--- src/rtl/edge_sum_param.sv ---
// Pipelined thermometer-code edge encoder: counts tap edges of a selectable
// polarity and sums their global positions, with cascade offset and saturation.
module edge_sum_param #(
   parameter int GROUP  = 6,
   parameter int NGROUP = 8,
   parameter int INDEX  = 0,
   parameter int SUM_W  = 16,
   parameter int CNT_W  = $clog2(GROUP*NGROUP+1)
) (
   input  logic                     clk,
   input  logic                     rst_n,
   input  logic                     din_valid,
   input  logic [GROUP*NGROUP-1:0]  din,
   input  logic                     cin,
   input  logic [1:0]               mode,
   output logic                     dout_valid,
   output logic [CNT_W-1:0]         edge_count,
   output logic [SUM_W-1:0]         sum_position,
   output logic                     ovf
);
   localparam int WIDTH = GROUP*NGROUP;
   localparam int LC_W  = $clog2(GROUP+1);
   localparam int LS_W  = $clog2(GROUP*(GROUP+1)/2+1);
   localparam int S_W   = $clog2(WIDTH*(WIDTH+1)/2+1);
   localparam int T_W   = $clog2(WIDTH*(WIDTH+1)/2 + WIDTH*INDEX*WIDTH + 1);
   localparam int X_W   = ((T_W > SUM_W) ? T_W : SUM_W) + 1;
   localparam logic [X_W-1:0] OFFSET = X_W'(INDEX*WIDTH);

   // Valid-only stream: din_valid qualifies din/cin/mode for one cycle; there is
   // no ready, the pipe never stalls, and dout_valid marks each result for one cycle.
   logic [3:0]        vld_d, vld_q;
   logic [WIDTH-1:0]  prev, edge_d, edge_q;
   logic [LC_W-1:0]   gcnt_d [NGROUP];
   logic [LC_W-1:0]   gcnt_q [NGROUP];
   logic [LS_W-1:0]   gsum_d [NGROUP];
   logic [LS_W-1:0]   gsum_q [NGROUP];
   logic [CNT_W-1:0]  ctree [2*NGROUP-1];
   logic [S_W-1:0]    stree [2*NGROUP-1];
   logic [CNT_W-1:0]  cnt3_d, cnt3_q, cnt4_d, cnt4_q;
   logic [S_W-1:0]    sum3_d, sum3_q;
   logic [X_W-1:0]    t_full;
   logic [SUM_W-1:0]  sum4_d, sum4_q;
   logic              ovf4_d, ovf4_q;
   logic              dout_valid_d, dout_valid_q;
   logic [CNT_W-1:0]  edge_count_d, edge_count_q;
   logic [SUM_W-1:0]  sum_position_d, sum_position_q;
   logic              ovf_d, ovf_q;

   // Stage 1: bit i compares against bit i-1, with cin standing in below bit 0.
   always_comb begin
      vld_d = {vld_q[2:0], din_valid};
      prev  = {din[WIDTH-2:0], cin};
      case (mode)
         2'b00:   edge_d = din & ~prev;
         2'b01:   edge_d = ~din & prev;
         default: edge_d = din ^ prev;
      endcase
   end

   // Stage 2: per-group local count and local position sum.
   always_comb begin
      for (int g = 0; g < NGROUP; g++) begin
         gcnt_d[g] = '0;
         gsum_d[g] = '0;
         for (int j = 0; j < GROUP; j++) begin
            if (edge_q[g*GROUP+j]) begin
               gcnt_d[g] = gcnt_d[g] + LC_W'(1);
               gsum_d[g] = gsum_d[g] + LS_W'(j+1);
            end
         end
      end
   end

   // Stage 3: heap-indexed balanced tree, leaves at NGROUP-1 .. 2*NGROUP-2.
   always_comb begin
      for (int g = 0; g < NGROUP; g++) begin
         ctree[NGROUP-1+g] = CNT_W'(gcnt_q[g]);
         stree[NGROUP-1+g] = S_W'(gsum_q[g]) + S_W'(gcnt_q[g]) * S_W'(g*GROUP);
      end
      for (int k = NGROUP-2; k >= 0; k--) begin
         ctree[k] = ctree[2*k+1] + ctree[2*k+2];
         stree[k] = stree[2*k+1] + stree[2*k+2];
      end
      cnt3_d = ctree[0];
      sum3_d = stree[0];
   end

   // Stage 4 and output registers; X_W always leaves at least one bit above SUM_W.
   always_comb begin
      t_full         = X_W'(sum3_q) + X_W'(cnt3_q) * OFFSET;
      ovf4_d         = |t_full[X_W-1:SUM_W];
      sum4_d         = ovf4_d ? '1 : t_full[SUM_W-1:0];
      cnt4_d         = cnt3_q;
      dout_valid_d   = vld_q[3];
      edge_count_d   = vld_q[3] ? cnt4_q : edge_count_q;
      sum_position_d = vld_q[3] ? sum4_q : sum_position_q;
      ovf_d          = vld_q[3] ? ovf4_q : ovf_q;
   end

   always_ff @(posedge clk or negedge rst_n) begin
      if (!rst_n) begin
         vld_q          <= '0;
         edge_q         <= '0;
         for (int g = 0; g < NGROUP; g++) begin
            gcnt_q[g] <= '0;
            gsum_q[g] <= '0;
         end
         cnt3_q         <= '0;
         sum3_q         <= '0;
         cnt4_q         <= '0;
         sum4_q         <= '0;
         ovf4_q         <= 1'b0;
         dout_valid_q   <= 1'b0;
         edge_count_q   <= '0;
         sum_position_q <= '0;
         ovf_q          <= 1'b0;
      end else begin
         vld_q          <= vld_d;
         edge_q         <= edge_d;
         for (int g = 0; g < NGROUP; g++) begin
            gcnt_q[g] <= gcnt_d[g];
            gsum_q[g] <= gsum_d[g];
         end
         cnt3_q         <= cnt3_d;
         sum3_q         <= sum3_d;
         cnt4_q         <= cnt4_d;
         sum4_q         <= sum4_d;
         ovf4_q         <= ovf4_d;
         dout_valid_q   <= dout_valid_d;
         edge_count_q   <= edge_count_d;
         sum_position_q <= sum_position_d;
         ovf_q          <= ovf_d;
      end
   end

   assign dout_valid   = dout_valid_q;
   assign edge_count   = edge_count_q;
   assign sum_position = sum_position_q;
   assign ovf          = ovf_q;

endmodule

--- config.mk ---
export PLATFORM = asap7
export DESIGN_NAME = edge_sum_param
export DESIGN_NICKNAME = d
export VERILOG_FILES = /design/src/rtl/edge_sum_param.sv
export SDC_FILE = /design/constraint.sdc
export NUM_CORES = 1
export LEC_CHECK = 0
export BUFFER_PORTS_ARGS = -buffer_cell BUFx4_ASAP7_75t_R
export CAP_MARGIN = 20
export CORE_ASPECT_RATIO = 2
export CORE_MARGIN = 1.2
export CORE_UTILIZATION = 48
export CORNER = TC
export CTS_CLUSTER_DIAMETER = 30
export DETAILED_ROUTE_END_ITERATION = 8
export PLACE_DENSITY = 0.72
export SLEW_MARGIN = 20
export SYNTH_ARGS = -nofsm -noshare
export SYNTH_HDL_FRONTEND = slang
export SYNTH_SLANG_ARGS = --single-unit
--- constraint.sdc ---
# times in ps, capacitances in fF
create_clock -name clk -period 1620 [get_ports clk]
set_clock_uncertainty 15 [all_clocks]
set_input_delay 324 -clock clk [delete_from_list [all_inputs] [get_ports clk]]
set_output_delay 324 -clock clk [all_outputs]
set_load 10 [all_outputs]
==> results.txt, run 1 <==
The M4 routed wirelength is ~120 um. Entering global routing, the biggest net connects ~110 pins. The number of distinct library cells after synthesis is 32. The detail-routed via count per cell is ~5.8. After layout, the worst path uses 52.3% of the clock period. The library cell used as clock root buffer is BUFx8_ASAP7_75t_R. The total overflow reported by the global router came out at 0. The M4 layer usage reported by global route came out at under 10%. The overall die area is 449 um^2. The number of clock buffers inserted by TritonCTS is 17. The pre-CTS setup slack came out at 776 ps.

The clock network latency to the later pin of the worst-skew pair came out at around 81 ps. The synthesized design spends more area on one cell type than any other, namely DFFASRHQNx1_ASAP7_75t_R. The smallest hold slack came out at 26.4 ps. The most used flip-flop cell after synthesis is DFFASRHQNx1_ASAP7_75t_R. The via total after detailed routing came out at approximately 8700. In the synthesized netlist, the cells that appear most often are INVx1_ASAP7_75t_R, DFFASRHQNx1_ASAP7_75t_R, XOR2x2_ASAP7_75t_R. The number of slew-limit violations in the final report was 0. The worst endpoint data arrival time is approximately 890 ps.

The total number of clock tree sinks is roughly 170. The routed wire length came out at 2340 um. The first global-routing pass estimated roughly 4000 um of wire. Setup repair after global routing left no endpoint under its margin.

The sequential fraction of the synthesis area is between 30% and 40%. The min-delay analysis places its worst path in the category reg -> reg. The worst setup path is captured at a register. For this run, global-route usage on M2 was measured as between 10 and 15%. The total setup violations reported at the end of the flow is 0. Grouping stages by cell kind, the critical path spends the most delay in adder cells. The post-route DRC violation count is 0. For this design, the slowest cell found on the critical path is FAx1_ASAP7_75t_R. The initialized floorplan defines slightly below 100 standard-cell rows. For this run, the number of Yosys warnings is 1. The number of max-capacitance violations reported is 0. The routed length on M2 came out at between 600 and 700 um. The area added between synthesis and finish is 12.8%. Counting along the longest clock path gives a buffer depth of 2. By area the synthesized netlist is led by DFFASRHQNx1_ASAP7_75t_R, FAx1_ASAP7_75t_R, XOR2x2_ASAP7_75t_R, INVx1_ASAP7_75t_R, OA21x2_ASAP7_75t_R. Subtracting the final worst setup slack from the clock period gives roughly 850 ps. Counting flops and latches in the post-synthesis netlist gives approximately 170. The final sum of negative setup slack came out at 0 ps.

After clock tree synthesis, the setup repair step added 0 buffers. The maximum clock rate came out at 1180 MHz. By instance count, the leading cell after synthesis is INVx1_ASAP7_75t_R. The pin slew with the least headroom to its limit is 203 ps.

The global placer's final weighted congestion is around 0.56. The cts-stage hold buffer count is 0. The detail route stage leaves a number of antenna-violating nets equal to 0.

The combined buffer and inverter count along the critical path came out at 5. The biggest fanout along the worst timing path is 6. The floorplan step defined a core boundary enclosing 344 um^2. The critical path launch point type is a register. After clock tree synthesis, the clock-pin slew on the worst setup and hold paths is approximately 14 ps.

The relative max-transition margin is 36.5%. The overall fraction of global-route tracks in use came out at approximately 6.9%. The layer flagged by global routing as most heavily used is M3. The antenna cell count came out at 0. The die is approximately 16 um wide. The share of flip-flops with an asynchronous set or reset came out at 100%. The number of H-tree levels is 4. The required arrival time at the worst endpoint came out at between 1500 and 2000 ps. The number of instances in the synthesized netlist came out at approximately 1100. The cell that appears most often on the critical path is FAx1_ASAP7_75t_R. The detailed router's first-iteration violation count came out at between 150 and 200. In the global route stage, M3 resource usage came out at around 17%. For this run, the slowest stage of the critical path takes a little under 100 ps. Across all setup checks in the final design, the least slack found is 773 ps.

The total standard cell area after synthesis came out at 167 um^2. The final net count is roughly 1500. Dividing the synthesized area by the synthesized cell count gives 0.152 um^2.

The post-cts repair resize count came out at 0. The die height came out at around 29 um. The half-perimeter wire length after detailed placement is between 1500 and 2000 um. The final routed wire length divided by cell count is around 1.5 um.

The flow ran to the end, and the final reports show no timing, DRC or antenna violations. The fraction of final layout cells with drive strength greater than 1 is 33.3%. The synthesized design devotes to its leading area cell type about two fifths of total area.

For this design the top-level I/O count stands at approximately 80. The number of endpoints with negative hold slack in the final report came to 0. The class of the most critical setup path is reg -> reg. Wire segments on M3 add up to about 1500 um in the final route.

The total iterations of the first detailed-routing run came out at 6. The signal on the critical path passes through XOR2x2, AOI21x1, FAx1, INVx1, FAx1, FAx1, INVx1, FAx1, INVx1, FAx1, INVx1, FAx1, INVx1, FAx1, FAx1, XNOR2x2, XNOR2x2. The count of input and output buffers came out at between 70 and 80. TritonCTS built the clock tree. Once the floorplan was initialized, standard cells occupied 48.7% of the core. The number of global-route vias before repair came to ~8900.
[flip-flops by register name, indices dropped and copies added (netlist names)]
name and cells:
cnt3_q 6, cnt4_q 6, ctree 24, dout_valid 1, edge_count 6, edge_q 48, gsum_q 40, sum3_q 11
sum4_q 11, sum_position 11, vld_q 4
[through the flow]
| stage | instance area [um^2] | util [%] | instances |
|---|---|---|---|
| after detailed placement | 181 | 52.8 | 1481 |
| after CTS | 189 | 54.9 | 1513 |
| after global routing | 189 | 54.9 | 1513 |
| after global placement | 181 | 52.8 | 1481 |
| after floorplan | 175 | - | 1273 |
| final | 189 | 54.9 | 1513 |
[layer usage]
metal  vias up  share of wire [%]
M7           -                  0
M6           0                  0
M5           0                3.8
M4          46                5.2
M3         286                 64
M2        5029                 27
M1        3367                  -
[layout make-up]
type                    count  area [um^2]
multi-input cells         623         85.9
tie cells                 174         7.61
repair buffers             73         7.48
flip-flops and latches    168         63.7
well taps                 194         5.66
clock buffers              19         5.66
fillers                  1688          155
inverters                 249         11.0
clock inverters            13         1.79
[worst reg2reg max path: stages, from the launching register on]
cell	delay, ps
DFFASRHQNx1_ASAP7_75t_R	85
XOR2x2_ASAP7_75t_R	54
AOI21x1_ASAP7_75t_R	16
FAx1_ASAP7_75t_R	58
INVx1_ASAP7_75t_R	19
FAx1_ASAP7_75t_R	64
FAx1_ASAP7_75t_R	53
INVx1_ASAP7_75t_R	20
FAx1_ASAP7_75t_R	42
INVx1_ASAP7_75t_R	20
FAx1_ASAP7_75t_R	72
INVx1_ASAP7_75t_R	18
FAx1_ASAP7_75t_R	99
INVx1_ASAP7_75t_R	33
FAx1_ASAP7_75t_R	49
FAx1_ASAP7_75t_R	38
XNOR2x2_ASAP7_75t_R	44
XNOR2x2_ASAP7_75t_R	29
[cell usage in the layout, fill, tap and decap left out, types with 3 or more instances in the layout]
cell type and instances:
INVx1_ASAP7_75t_R 241, DFFASRHQNx1_ASAP7_75t_R 168, TIEHIx1_ASAP7_75t_R 168, XOR2x2_ASAP7_75t_R 128, FAx1_ASAP7_75t_R 101, OA21x2_ASAP7_75t_R 98
BUFx4_ASAP7_75t_R 71, NAND2x1_ASAP7_75t_R 44, XNOR2x2_ASAP7_75t_R 38, AO21x1_ASAP7_75t_R 37, NOR2x1_ASAP7_75t_R 24, OR3x1_ASAP7_75t_R 19
OR2x2_ASAP7_75t_R 18, OA211x2_ASAP7_75t_R 18, OAI21x1_ASAP7_75t_R 17, BUFx16f_ASAP7_75t_R 16, XNOR2x1_ASAP7_75t_R 12, MAJx2_ASAP7_75t_R 11
INVx2_ASAP7_75t_R 8, AOI22x1_ASAP7_75t_R 8, AO222x2_ASAP7_75t_R 8, AND4x1_ASAP7_75t_R 8, AOI211x1_ASAP7_75t_R 8, AOI221x1_ASAP7_75t_R 8
TIELOx1_ASAP7_75t_R 6, AOI21x1_ASAP7_75t_R 5, AND2x2_ASAP7_75t_R 4, AND3x1_ASAP7_75t_R 4, BUFx8_ASAP7_75t_R 3, INVx6_ASAP7_75t_R 3
INVx5_ASAP7_75t_R 3
[worst paths after layout]
| path | startpoint | end | slack [ps] | cells after the start |
|---|---|---|---|---|
| worst max-delay path | ctree[2]$_DFF_PN0_ | sum3_q[7]$_DFF_PN0_ | 773 | 17 |
| worst min-delay path | sum3_q[4]$_DFF_PN0_ | sum4_q[4]$_DFF_PN0_ | 26 | 1 |
| worst max register to register | ctree[2]$_DFF_PN0_ | sum3_q[7]$_DFF_PN0_ | 773 | 17 |
| worst min register to register | sum3_q[4]$_DFF_PN0_ | sum4_q[4]$_DFF_PN0_ | 26 | 1 |
| max in group asynchronous | rst_n | edge_q[44]$_DFF_PN0_ | 1170 | 2 |
| min in group asynchronous | rst_n | vld_q[2]$_DFF_PN0_ | 249 | 1 |
[logic make-up after synthesis]
logic type	share of synthesized area (%)
buf+inv	10.5
compound gates	14.5
xor+xnor	17.3
flops	38.1
simple gates	6.40
fa+ha+maj	13.2
other cells	0.0523
Power of run 1 is left out: the tool's default activity adds up to more than one toggle a clock period on the data nets, which glitch-free logic cannot reach.
==> inputs of run 2 (changes only) <==
Settings changed: PLACE_DENSITY 0.72 to 0.75.
Clock period 1620 ps to 690 ps, I/O delays scaled along.
==> results.txt, run 2 (synthesized netlist as in run 1, its figures left out) <==
The run finished, with violations left. The final reports fail on setup timing. The maximum number of pins on one net before global-route repair came out at 69.

The area added between synthesis and finish is 16.2%. The number of endpoints with negative hold slack in the final report came out at 0. The critical path launch point type is a register. The initial core utilization came out at between 40 and 50%. The final worst slack came out at -66.1 ps. STA classifies the critical path endpoint as a register. The routed wire length came out at ~2400 um.

The startpoint of the lowest-slack register-to-register path is ctree[2]$_DFF_PN0_. The first-pass GRT wire length came out at between 4000 and 5000 um. The fraction of the cycle the final worst path needs came out at 110%.

The antenna cell count is 0. Fill cells in the final layout number 1661. In this run the horizontal extent of the chip is 15.6 um. The library cell used as clock root buffer is BUFx8_ASAP7_75t_R. The biggest fanout along the worst timing path is 4. The number of H-tree levels came out at 4. The global placer's final weighted congestion came out at between 0.6 and 0.7.

The count of input and output buffers is between 70 and 80. The number of top-level pins came out at 78. The final net count came out at ~1500. The pre-CTS setup slack is -121 ps.

The min-delay analysis places its worst path in the category reg -> reg. The number of max-capacitance violations reported is 0. Across the whole layout, storage elements account for around 64 um^2. The setup check on the worst reg-to-reg path leaves a slack of -66 ps. The number of slew-limit violations in the final report is 0.

The maximum clock insertion buffer count came out at 2. The pin slew with the least headroom to its limit is between 150 and 200 ps. The clock network latency to the later pin of the worst-skew pair came out at about 80 ps. The total iterations of the first detailed-routing run came out at 3. Excluding fillers, the count of instances in the completed layout stands at between 1500 and 2000. The relative max-transition margin came out at around 41%. The die height is between 20 and 30 um. TritonCTS built the clock tree. The post-route antenna net violation count is 0. The final routed wire length divided by cell count is 1.51 um. The count of standard-cell rows came out at 97.

The register name with the most flops is edge_q. The flip-flop count of the largest register after layout came out at 48. The via total after detailed routing came out at about 8900. Setup violations remaining at the end of the flow were counted as 6. The maximum clock rate came out at between 1000 and 1500 MHz. The required arrival time at the worst endpoint came out at 733 ps. The fraction of final layout cells with drive strength greater than 1 is between 30% and 40%. The first routing iteration left 218 violations. The half-perimeter wire length after detailed placement came out at 2050 um. The total overflow left after global routing is 0. Tracing the worst setup path back leads to its startpoint at ctree[2]$_DFF_PN0_. The floorplan step defined a die boundary enclosing about 450 um^2. After routing, the total negative slack on setup checks comes to -244 ps. Clock-pin slew was measured on the worst setup and hold paths at roughly 13 ps.

The number of global-route vias before repair came to around 9200. In the layout the commonest cells are INVx1_ASAP7_75t_R, DFFASRHQNx1_ASAP7_75t_R, TIEHIx1_ASAP7_75t_R. Cells fill ~57% of the core in the end. The critical path in this run is classified as reg -> reg.

The end of the worst register-to-register path is sum3_q[7]$_DFF_PN0_. The worst endpoint data arrival time is ~800 ps. The floorplan step defined a core boundary enclosing around 340 um^2. The count of cells along the worst register-to-register path came out at 19.

The post-route minimum period came out at approximately 760 ps. The number of cells after detailed placement came out at roughly 1500. Leaving out fill and tap cells, the most frequent cell in the layout is INVx1_ASAP7_75t_R. The detail-routed via count per cell came out at between 5 and 6. Setup repair after global routing could not meet its margin everywhere.

The post-route DRC violation count came out at 0. The critical path ends at sum3_q[7]$_DFF_PN0_. Buffers inserted during clock tree synthesis total 17. The overall fraction of global-route tracks in use came out at between 7 and 8%. The total number of clock tree sinks is 168. The footprint of the multi-input gates came out at roughly 86 um^2.
[run 2: cell types whose count changed in the layout (fill, tap and decap cells not counted), moves of 2 or more]
cell,change
BUFx2_ASAP7_75t_R,+2
BUFx3_ASAP7_75t_R,+61
INVx4_ASAP7_75t_R,+2
INVx5_ASAP7_75t_R,-2
INVx6_ASAP7_75t_R,-2
[run 2: layout make-up]
| cell class | instances | area share (%) |
|---|---|---|
| sequential | 168 | 32.8 |
| tie | 174 | 3.91 |
| tap | 194 | 2.91 |
| multi-input combinational | 623 | 44.2 |
| clock buffer | 21 | 2.98 |
| clock inverter | 11 | 0.877 |
| timing repair buffer | 135 | 6.67 |
| inverter | 249 | 5.67 |
[run 2: timing repair]
item,4_1_cts,5_1_grt
pin swaps,16,7
setup buffers,16,1
endpoints found under the setup margin,6,7
hold buffers,0,0
gates resized for setup,2,0
[run 2: critical path, stage by stage, from the launching register on]
cell and delay (ps):
DFFASRHQNx1_ASAP7_75t_R 61, BUFx3_ASAP7_75t_R 27, NOR2x2_ASAP7_75t_R 11, XNOR2x2_ASAP7_75t_R 40, FAx1_ASAP7_75t_R 56, INVx1_ASAP7_75t_R 19
FAx1_ASAP7_75t_R 60, FAx1_ASAP7_75t_R 53, INVx1_ASAP7_75t_R 20, FAx1_ASAP7_75t_R 48, INVx1_ASAP7_75t_R 21, FAx1_ASAP7_75t_R 42
INVx1_ASAP7_75t_R 17, FAx1_ASAP7_75t_R 52, OR2x2_ASAP7_75t_R 35, INVx2_ASAP7_75t_R 10, FAx1_ASAP7_75t_R 38, FAx1_ASAP7_75t_R 37
XNOR2x2_ASAP7_75t_R 42, XNOR2x2_ASAP7_75t_R 28
[run 2: per-stage QoR]
stage / cell area [um^2] / hold WS [ps]
after floorplan: 175 / 31.6
after global placement: 186 / 31.6
after detailed placement: 186 / 31.9
after CTS: 195 / 26.9
after global routing: 194 / 28.0
final: 194 / 26.6
[run 2: metal layers]
layer  up-vias  wire length (um)  GRT usage (%)
M7           -                 0              0
M6           0                 0              0
M5           0               164           3.87
M4          62               102           1.72
M3         255              1490           17.6
M2        5098               631           11.1
M1        3489                 -              -
[run 2: how the worst min path moves through the flow]
stage	startpoint	endpoint	slack [ps]	depth (start not counted)
6_report	cnt3_q[2]$_DFF_PN0_	cnt4_q[2]$_DFF_PN0_	27	1
5_1_grt	sum3_q[4]$_DFF_PN0_	sum4_q[4]$_DFF_PN0_	28	1
4_1_cts	cnt3_q[5]$_DFF_PN0_	cnt4_q[5]$_DFF_PN0_	27	1
3_5_place_dp	sum3_q[2]$_DFF_PN0_	sum4_q[2]$_DFF_PN0_	32	1
3_3_place_gp	sum3_q[6]$_DFF_PN0_	sum4_q[6]$_DFF_PN0_	32	1
2_1_floorplan	cnt3_q[0]$_DFF_PN0_	cnt4_q[0]$_DFF_PN0_	32	1
Power of run 2 is left out for the same reason.
==> inputs of run 3 (changes only) <==
Settings changed: CORE_MARGIN 1.2 to 1, PLACE_DENSITY 0.75 to 0.72.
Clock period 690 ps to 970 ps, I/O delays scaled along.
==> results.txt, run 3 (synthesized netlist as in run 1, its figures left out) <==
The run finished with clean final reports. For the pin with the worst max-slew slack, the measured transition is approximately 210 ps. The tool flagged a number of max-cap violations equal to 0. The total overflow reported by the global router came out at 0.

Along the worst path, the maximum fanout reaches 6. The clock network latency to the later pin of the worst-skew pair is around 80 ps. Summing over every cut layer, the via total after detailed routing is 8669.

The count of input and output buffers came out at 71. After clock tree synthesis, the repair step resized 0 gates. The number of top-level pins came out at 78. The detail-routed via count per cell is between 5 and 6. The initial utilization of the core area, before any placement, comes to about half. In the final design database the tool counted ~1500 nets. In the routed design, unresolved DRC markers number 0.

The fraction of the cycle the final worst path needs is slightly below 90%. The post-route antenna net violation count came out at 0. For the finished layout, the period the worst path requires is 850 ps.

The final instance area is between 150 and 200 um^2. The first detailed-routing pass ran for 3 iterations. The library cell used as clock root buffer is BUFx8_ASAP7_75t_R. The detailed router's first-iteration violation count is 230. The number of clock buffers added by TritonCTS is 17. The area added between synthesis and finish is 12.8%.

The first-pass GRT wire length came out at ~4000 um. The placeable core area is between 300 and 400 um^2. The number of global-route vias before repair is roughly 8900. The flip-flop count of the largest register after layout came out at 48. The cts-stage hold buffer count is 0.

The worst hold path belongs to the class reg -> reg. The class of the most critical setup path is reg -> reg. The overall fraction of global-route tracks in use is 7.14%.

The multi-input combinational cells in the finished layout cover a total of between 80 and 90 um^2. The TritonCTS clock tree is built. The worst setup path is launched from a register. The maximum number of pins on one net before global-route repair came out at between 100 and 150. The number of H-tree levels is 4. The final core area utilization is between 50% and 60%. The horizontal die dimension came out at roughly 15 um. The area after detailed placement is approximately 180 um^2. After clock tree synthesis, the clock-pin slew on the worst setup and hold paths is about 13 ps.

The worst setup path is captured at a register. The required arrival time at the worst endpoint came out at between 1000 and 1500 ps. The number of slew-limit violations in the final report came out at 0. The total setup violations reported at the end of the flow is 0. Leaving out fill and tap cells, the most frequent cell in the layout is INVx1_ASAP7_75t_R. Routability-driven placement finished with a final weighted congestion of ~0.57. Setup repair after global routing left no endpoint under its margin. The final sum of negative setup slack is 0 ps.

The fraction of final layout cells with drive strength greater than 1 came out at approximately 33%. In this run the tightest slew margin relative to its limit is 34.2%. The antenna cell count came out at 0. The maximum clock insertion buffer count is 2.

Buffers added to address setup during post-CTS repair amount to 0. The overall die area is 432 um^2. At the worst endpoint, the arrival time is between 800 and 900 ps.

The top cell types in the final layout, fill and taps aside, are INVx1_ASAP7_75t_R, DFFASRHQNx1_ASAP7_75t_R, TIEHIx1_ASAP7_75t_R. The count of fill cells added during filler insertion is about 1700. The sequential cells in the finished layout cover a total of approximately 64 um^2. The die height is 28.4 um.

The count of standard-cell rows came out at just under 100. For this run, the top clock speed supported by timing is ~1200 MHz. The half-perimeter wire length after detailed placement came out at 1940 um. The total number of clock tree sinks is between 150 and 200.

The register with the most flip-flops in the final layout is edge_q. Dividing the detail-routed wire length by the instance count gives between 1.5 and 2 um. The number of endpoints with negative hold slack in the final report came out at 0. The final layout contains routed wiring with a total length of 2310 um.
run 3: path summary, 6_finish.rpt:
| check | startpoint | to | slack (ps) | cells past startpoint |
|---|---|---|---|---|
| worst max-delay path | ctree[36]$_DFF_PN0_ | sum3_q[7]$_DFF_PN0_ | 120 | 17 |
| worst min-delay path | vld_q[1]$_DFF_PN0_ | vld_q[2]$_DFF_PN0_ | 27 | 1 |
| worst max register to register | ctree[36]$_DFF_PN0_ | sum3_q[7]$_DFF_PN0_ | 120 | 17 |
| worst min register to register | vld_q[1]$_DFF_PN0_ | vld_q[2]$_DFF_PN0_ | 27 | 1 |
| max in group asynchronous | rst_n | edge_q[42]$_DFF_PN0_ | 675 | 2 |
| min in group asynchronous | rst_n | vld_q[2]$_DFF_PN0_ | 117 | 1 |
run 3: through the flow:
step | worst slack, ps | hold WS (ps) | std cells
after floorplan | 185 | 31.6 | 1273
after global placement | 136 | 31.7 | 1481
after detailed placement | 126 | 31.9 | 1481
after CTS | 124 | 26.9 | 1513
after global routing | 84.8 | 29.8 | 1513
final | 120 | 26.6 | 1513
run 3: layer usage:
metal	up-vias	GRT usage [%]	wire, um
M1	3366	-	-
M2	4985	11.4	609
M3	271	17.9	1470
M4	47	2.07	126
M5	0	2.87	97
M6	0	0	0
M7	-	0	0
run 3: critical path, cell delays in order, from the launching register on:
cell                     delay [ps]
DFFASRHQNx1_ASAP7_75t_R          75
INVx1_ASAP7_75t_R                29
AND3x1_ASAP7_75t_R               29
AO21x1_ASAP7_75t_R               22
FAx1_ASAP7_75t_R                 84
FAx1_ASAP7_75t_R                 85
FAx1_ASAP7_75t_R                 52
INVx1_ASAP7_75t_R                20
FAx1_ASAP7_75t_R                 20
INVx1_ASAP7_75t_R                19
FAx1_ASAP7_75t_R                 70
INVx1_ASAP7_75t_R                17
FAx1_ASAP7_75t_R                 97
INVx1_ASAP7_75t_R                33
FAx1_ASAP7_75t_R                 49
FAx1_ASAP7_75t_R                 38
XNOR2x2_ASAP7_75t_R              44
XNOR2x2_ASAP7_75t_R              28
run 3: area by class of cell:
| class | instances | share of cell area (%) |
|---|---|---|
| Inverter | 249 | 5.83 |
| Clock buffer | 24 | 3.26 |
| Timing Repair Buffer | 73 | 3.99 |
| Tie cell | 174 | 4.03 |
| Multi-Input combinational cell | 623 | 45.5 |
| Tap cell | 194 | 3.00 |
| Sequential cell | 168 | 33.7 |
| Clock inverter | 8 | 0.610 |
Power of run 3 is left out for the same reason.
